`config.mk`:
```
export PLATFORM = ihp-sg13g2
export DESIGN_NAME = alu_seq_ctrl
export DESIGN_NICKNAME = d
export VERILOG_FILES = /design/src/rtl/alu_seq_ctrl.sv
export SDC_FILE = /design/constraint.sdc
export NUM_CORES = 1
export LEC_CHECK = 0
export ABC_AREA = 1
export BUFFER_PORTS_ARGS = -buffer_cell sg13g2_buf_1
export CAP_MARGIN = 20
export CORE_MARGIN = 30
export CORE_UTILIZATION = 50
export DETAILED_ROUTE_END_ITERATION = 8
export HOLD_SLACK_MARGIN = 0.15
export PLACE_DENSITY_LB_ADDON = 0.25
export SYNTH_ARGS = -nofsm -noshare
export SYNTH_HDL_FRONTEND = slang
export SYNTH_SLANG_ARGS = --single-unit
```
`constraint.sdc`:
```
create_clock -name clk -period 1.3 [get_ports clk]
set_input_delay 0.065 -clock clk [delete_from_list [all_inputs] [get_ports clk]]
set_output_delay 0.065 -clock clk [all_outputs]
set_load 0.05 [all_outputs]
```
`src/rtl/alu_seq_ctrl.sv`:
```
// Operation sequencer and display scheduler for the ALU/decoder datapath.
// Latches operands on a start request, captures ALU results and multiplexes two BCD digits.
module alu_seq_ctrl #(
   parameter int HOLD_CYCLES = 1024,
   parameter int SCAN_DIV    = 256
) (
   input  logic       clk,
   input  logic       rst_n,
   input  logic [2:0] num_a_in,
   input  logic [2:0] num_b_in,
   input  logic [1:0] sel_op_in,
   input  logic       mode_in,
   input  logic       start_in,
   input  logic [5:0] alu_res_in,
   output logic [2:0] alu_a_out,
   output logic [2:0] alu_b_out,
   output logic [1:0] alu_op_out,
   output logic       busy_out,
   output logic       done_out,
   output logic       disp_on_out,
   output logic       digit_sel_out,
   output logic [3:0] digit_val_out
);

   localparam int HW = $clog2(HOLD_CYCLES);
   localparam int SW = $clog2(SCAN_DIV);
   localparam logic [HW-1:0] HOLD_LAST = HW'(HOLD_CYCLES - 1);
   localparam logic [SW-1:0] SCAN_LAST = SW'(SCAN_DIV - 1);

   typedef enum logic [1:0] {IDLE, LOAD, EXEC, SHOW} state_t;

   state_t        state_reg, state_next;
   logic          sync1_reg, sync2_reg, sync3_reg;
   logic          start_pulse;
   logic [2:0]    a_reg, a_next;
   logic [2:0]    b_reg, b_next;
   logic [1:0]    op_reg, op_next;
   logic          mode_reg, mode_next;
   logic [5:0]    res_reg, res_next;
   logic [HW-1:0] hold_reg, hold_next;
   logic          done_reg, done_next;
   logic [SW-1:0] scan_reg;
   logic          sel_reg;
   logic [3:0]    ones, tens;

   // start_in is asynchronous: two flops for metastability, a third for edge detection
   assign start_pulse = sync2_reg & ~sync3_reg;

   always_ff @(posedge clk or negedge rst_n) begin
      if (!rst_n) begin
         sync1_reg <= 1'b0;
         sync2_reg <= 1'b0;
         sync3_reg <= 1'b0;
         state_reg <= IDLE;
         a_reg     <= '0;
         b_reg     <= '0;
         op_reg    <= '0;
         mode_reg  <= 1'b0;
         res_reg   <= '0;
         hold_reg  <= '0;
         done_reg  <= 1'b0;
      end else begin
         sync1_reg <= start_in;
         sync2_reg <= sync1_reg;
         sync3_reg <= sync2_reg;
         state_reg <= state_next;
         a_reg     <= a_next;
         b_reg     <= b_next;
         op_reg    <= op_next;
         mode_reg  <= mode_next;
         res_reg   <= res_next;
         hold_reg  <= hold_next;
         done_reg  <= done_next;
      end
   end

   always_comb begin
      state_next = state_reg;
      a_next     = a_reg;
      b_next     = b_reg;
      op_next    = op_reg;
      mode_next  = mode_reg;
      res_next   = res_reg;
      hold_next  = hold_reg;
      done_next  = 1'b0;
      case (state_reg)
         IDLE: if (start_pulse) state_next = LOAD;
         LOAD: begin
            a_next     = num_a_in;
            b_next     = num_b_in;
            mode_next  = mode_in;
            op_next    = mode_in ? 2'd0 : sel_op_in;
            state_next = EXEC;
         end
         EXEC: begin
            res_next   = alu_res_in;
            hold_next  = '0;
            state_next = SHOW;
         end
         SHOW: begin
            if (hold_reg == HOLD_LAST) begin
               // auto mode walks ops 0..3 before returning to IDLE
               if (mode_reg && op_reg != 2'd3) begin
                  op_next    = op_reg + 2'd1;
                  state_next = EXEC;
               end else begin
                  done_next  = 1'b1;
                  state_next = IDLE;
               end
            end else begin
               hold_next = hold_reg + 1'b1;
            end
         end
         default: state_next = IDLE;
      endcase
   end

   always_ff @(posedge clk or negedge rst_n) begin
      if (!rst_n) begin
         scan_reg <= '0;
         sel_reg  <= 1'b0;
      end else if (scan_reg == SCAN_LAST) begin
         scan_reg <= '0;
         sel_reg  <= ~sel_reg;
      end else begin
         scan_reg <= scan_reg + 1'b1;
      end
   end

   assign ones = 4'(res_reg % 6'd10);
   assign tens = 4'(res_reg / 6'd10);

   assign alu_a_out     = a_reg;
   assign alu_b_out     = b_reg;
   assign alu_op_out    = op_reg;
   assign busy_out      = (state_reg != IDLE);
   assign done_out      = done_reg;
   assign disp_on_out   = (state_reg == SHOW);
   assign digit_sel_out = sel_reg;
   assign digit_val_out = disp_on_out ? (sel_reg ? tens : ones) : 4'd0;

endmodule

```
==> impl_metrics.ini, run 1 <==
[sta]
tightest_slew_ns = 0.270
finalHoldViolCount = 0
post-route-min-period_ns = 1.42
rsz0062_at_grt = true
max_clock_freq_mhz = 707
slew_viol_final = 0
setup_viol = 5
fin_setup_tns_ns = -0.314
period_share = 1.09
fanout_violations = 0
fin_skew_ns = 0.00549
holdWs_ns = 0.197
fin_ws_ns = -0.115
slew-limit-headroom = 0.892

[clock_tree]
path_clk_slew_ns = 0.04
clk_latency_ns = 0.22
cts_tree = built
cts.sinks = 40
ctsLongestPathBuffers = 2
h-tree-depth = 3
cts_buffers = 9
cts_root_buf = buf_4

[layout]
final_util = 0.688
n_fill_cell = 274
design_area_sq_um = 4430
final_nets = 304
layout_commonest_cell = buf_1
largest_register_ffs = 10
drive_gt1_frac = 0.218
area_growth_pct = 33.3
mostFrequentLayoutCells = 58 x buf_1, 35 x dfrbpq_1, 22 x inv_1, 22 x nand2_2
antennaDiodeCount = 0

[placed_design]
place_ws_ns = -0.0289
portBuffers = 33
placed_area_sq_um = 3770
place_congestion = 0.508
place_hpwl_mm = 4.58

[power]
ir_worst_vdd_uv = 6480
powerDensity_nw_per_um2 = 730
static-leakage-power_uw = 0.164

[floorplan]
initial_utilization = 0.516
core_area_sq_um = 6440
dieArea_sq_um = 20000
ioPinCount = 34
nWellTaps = 0
dieHeight_microns = 142
rows = 21
die_x_microns = 142

[route]
routed-wl-metal4_microns = 87
metal2_length_mm = 3.79
ant_nets = 0
drtIter0Drc = 54
dr_total_vias = 1550
route.detailed.drc = 0
firstDrtPassIters = 4
detail_route.wl_per_cell_microns = 23.0
wl_mm = 6.53
via_per_inst = 5.46
routed-wl-metal3_mm = 2.65

[synth]
seq_area_frac_synth = 0.590
ys_seq_elements = 40
avgSynthCellArea_sq_um = 17.3
synthDistinctLibCells = 20
synthCells = 192
syn_area_sq_um = 3320
yosys_warnings = 1
syn-num-nets = 210

[run_status]
violations = negative setup slack
status = complete, but fails checks

[global_routing]
grt_pass1_vias = 1616
gr-total-overflow = 0
top_usage_layer = Metal2
grt_first_pass_wirelength_mm = 10.1
use_metal2 = 0.120
grtUsagemetal4 = 0
globalRouteTotalUtil = 0.0455
grt_max_degree = 9
grtUsagemetal3 = 0.0678
antenna_found_initial = 0

[critical_path]
worstSetupPathType = reg2out
end_kind = output port
worstSetupStartpointType = flop
worstPathArrival_ns = 1.35
crit_required_ns = 1.24
crit_path_max_fanout = 4

[run]
maxCapViolCount = 0

[worst_hold_path]
min_path_type = reg2reg
[layout make-up]
class / instances / area [sq um] / share of cell area
multi-input cells: 127 / 1330 / 0.299
repair buffers: 84 / 864 / 0.195
inverters: 24 / 142 / 0.0319
clock buffers: 9 / 131 / 0.0295
flip-flops and latches: 40 / 1970 / 0.444
[synthesized netlist by cell type]
cell	n	area (sq um)
buf_1	1	7.26
inv_1	23	125
a21o_1	1	12.7
nand2b_1	3	27.2
nand3_1	6	54.4
nand2_2	7	76.2
nand2_1	35	254
nor2b_2	1	12.7
nor2_1	10	72.6
nor4_1	1	10.9
nor2b_1	6	54.4
dfrbpq_1	40	1960
a21oi_1	14	127
xnor2_1	4	58.1
o21ai_1	20	181
inv_4	1	10.9
nor2_2	5	54.4
xor2_1	4	58.1
a22oi_1	2	21.7
mux2_1	8	145
[per-stage QoR]
stage	instances	power (uW)
after floorplan	192	2350
after global routing	284	3370
after global placement	243	2570
final	284	3230
after detailed placement	243	2590
after CTS	275	3190
[critical path: stages (launching register included)]
cell	delay, ns
dfrbpq_2	0.21
nand2_2	0.06
nand2_2	0.04
nand2_2	0.06
nand2_2	0.05
buf_1	0.07
inv_1	0.03
a22oi_1	0.14
nor2b_2	0.18
a21oi_1	0.09
a21oi_2	0.10
buf_8	0.11
[final timing paths]
check	startpoint	to	slack, ns	depth (start not counted)
hold reg to reg	sync1_reg$_DFF_PN0_	sync2_reg$_DFF_PN0_	0.20	0
min in group asynchronous	rst_n	alu_op_out[0]$_DFFE_PN0P_	0.49	2
setup reg to reg	hold_reg[0]$_DFFE_PN0P_	hold_reg[1]$_DFFE_PN0P_	0	16
max in group asynchronous	rst_n	res_reg[1]$_DFFE_PN0P_	0.52	3
hold / removal	sync1_reg$_DFF_PN0_	sync2_reg$_DFF_PN0_	0.20	0
setup / recovery	res_reg[5]$_DFFE_PN0P_	digit_val_out[1]	-0.12	11
[repair_timing]
item                       CTS  global route
hold endpoints to repair    17             0
pin swaps                    6             4
hold buffers                17             0
setup endpoints to repair    8            16
resized for setup           25             8
setup buffers                6             9
[kinds of logic after synthesis]
kind of cell           after synthesis  synth area share
buffers and inverters               25            0.0431
XOR/XNOR                             8            0.0349
AO/OA/AOI/OAI                       37             0.103
flip-flops                          40             0.590
AND/OR/NAND/NOR                     74             0.186
multiplexers                         8            0.0437
[per-layer routing]
metal,vias up,part of all wire
Metal3,18,0.41
Metal1,836,-
Metal4,0,0.013
Metal2,696,0.58
Metal5,-,0
[power breakdown]
part	total, uW	internal (uW)	switching [uW]
clock network	506	253	252
registers	1950	1880	70.9
logic	778	337	441
Power figures use the tool's default switching activity.
==> run 2: changes to the inputs <==
CELL_PAD_IN_SITES_DETAIL_PLACEMENT = 1   (was unset)
CELL_PAD_IN_SITES_GLOBAL_PLACEMENT = 2   (was unset)
CORE_UTILIZATION = 33   (was 50)
GPL_TIMING_DRIVEN = 0   (was unset)
==> impl_metrics.ini, run 2 (synthesis results as in run 1) <==
[sta]
slew_viol_final = 0
tightest_slew_ns = 0.275
fin_ws_ns = -0.166
fin_skew_ns = 0.00548
period_share = 1.13
setup_viol = 14
post-route-min-period_ns = 1.47
slew-limit-headroom = 0.890
fanout_violations = 0
rsz0062_at_grt = true
max_clock_freq_mhz = 682
finalHoldViolCount = 0

[critical_path]
path_buf_inv = 2
path_delay_family = simple AND/OR/NAND/NOR gates
cpMostUsedCell = nand2_2
worstSetupStartpointType = flop
slowest_delay_ns = 0.21
crit_required_ns = 1.24
path_cells = nand2_2 > nand2_2 > nand2_2 > nand2_2 > nand2_2 > nand3_1 > nand3_1 > buf_1 > nand2_2 > nand2_2 > nand2_2 > nand2_2 > a21oi_2 > buf_8
end_kind = output port
crit_path_max_fanout = 5
worstSetupPathType = reg2out
worstPathArrival_ns = 1.40
cp_slowest_cell = dfrbpq_2

[power]
powerDensity_nw_per_um2 = 711
static-leakage-power_uw = 0.311
ir_worst_vdd_uv = 4620

[route]
detail_route.wl_per_cell_microns = 24.1
wl_mm = 7.99
firstDrtPassIters = 4
dr_total_vias = 1737
route.detailed.drc = 0
via_per_inst = 5.23
ant_nets = 0
drtIter0Drc = 34

[placed_design]
place_congestion = 0.499
place_ws_ns = -0.260
place_hpwl_mm = 4.98
portBuffers = 33
dp_cells = 234

[layout]
area_growth_pct = 44.6
final_nets = 352
stdcell_count = 332
drive_gt1_frac = 0.223
antennaDiodeCount = 0
layout_commonest_cell = buf_1
largest_register_ffs = 10
final_util = 0.490
mostFrequentLayoutCells = 104 x buf_1, 35 x dfrbpq_1, 22 x nand2_2

[global_routing]
gr-total-overflow = 0
grt_pass1_vias = 1871
grt_first_pass_wirelength_mm = 12.5
antenna_found_initial = 0
globalRouteTotalUtil = 0.0431
grt_max_degree = 9

[clock_tree]
clk_latency_ns = 0.22
ctsLongestPathBuffers = 2
path_clk_slew_ns = 0.04
cts_tree = built
cts_buffers = 9
h-tree-depth = 3
cts_root_buf = buf_4
cts.sinks = 40

[floorplan]
core_area_sq_um = 9810
ioPinCount = 34
dieHeight_microns = 160
dieArea_sq_um = 25700
nWellTaps = 0
rows = 26
die_x_microns = 160
initial_utilization = 0.339

[run_status]
status = complete, but fails checks
violations = negative setup slack

[worst_hold_path]
min_path_type = in2async

[run]
maxCapViolCount = 0
## run 2: path summary, 6_finish.rpt
kind | cells after the start | start | to | slack (ns)
worst max-delay path | 14 | res_reg[5]$_DFFE_PN0P_ | digit_val_out[2] | -0.17
worst min-delay path | 2 | rst_n | res_reg[5]$_DFFE_PN0P_ | 0.18
worst max register to register | 15 | hold_reg[1]$_DFFE_PN0P_ | hold_reg[1]$_DFFE_PN0P_ | -0.07
worst min register to register | 0 | sync1_reg$_DFF_PN0_ | sync2_reg$_DFF_PN0_ | 0.20
max in group asynchronous | 4 | rst_n | scan_reg[1]$_DFF_PN0_ | 0.57
min in group clk | 0 | sync1_reg$_DFF_PN0_ | sync2_reg$_DFF_PN0_ | 0.20
## run 2: stage by stage
step | area [sq um] | hold slack (ns) | total power (uW) | TNS, ns
final | 4810 | 0.175 | 3420 | -0.953
after global routing | 4810 | 0.179 | 3580 | -2.52
after CTS | 4750 | 0.179 | 3370 | -0.335
after global placement | 3570 | 0.149 | 2490 | -3.40
after floorplan | 3330 | 0.0972 | 2350 | 0
after detailed placement | 3640 | 0.150 | 2510 | -2.82
## run 2: routing by layer
layer | track usage | part of all wire | up-vias | routed length (microns)
Metal3 | 0.0613 | 0.38 | 10 | 3070
Metal2 | 0.118 | 0.61 | 790 | 4910
Metal4 | 0 | 0.0024 | 0 | 19
Metal5 | 0 | 0 | - | 0
Metal1 | - | - | 937 | -
## run 2: layout make-up
| cell class | instances | area, sq um |
|---|---|---|
| inverters | 24 | 149 |
| plain buffers | 1 | 7.26 |
| multi-input cells | 127 | 1350 |
| fillers | 687 | 5010 |
| repair buffers | 131 | 1200 |
| clock buffers | 9 | 131 |
| flip-flops and latches | 40 | 1970 |
## run 2: what timing repair did
action,CTS,global route
endpoints found under the hold margin,16,0
setup buffers,79,13
endpoints found under the setup margin,16,18
gates resized for setup,43,15
hold buffers,16,0
pin swaps,12,19
## run 2: worst register-to-register path: stages (launching register included)
cell and delay, ns:
dfrbpq_2 0.19, nand2_2 0.06, nor2_2 0.08, nand2_2 0.07
nor2_2 0.07, nand2_2 0.07, nor2_2 0.07, nand2_2 0.07
nor2_2 0.07, nand2_2 0.06, nand2_2 0.06, nand2_2 0.13
inv_4 0.06, nor2b_2 0.04, nor2_2 0.07, nor2_2 0.05
## run 2: power by group
part | internal (uW) | switching [uW]
Clock | 254 | 262
Combinational | 434 | 518
Sequential | 1880 | 72.3
Total | 2570 | 852
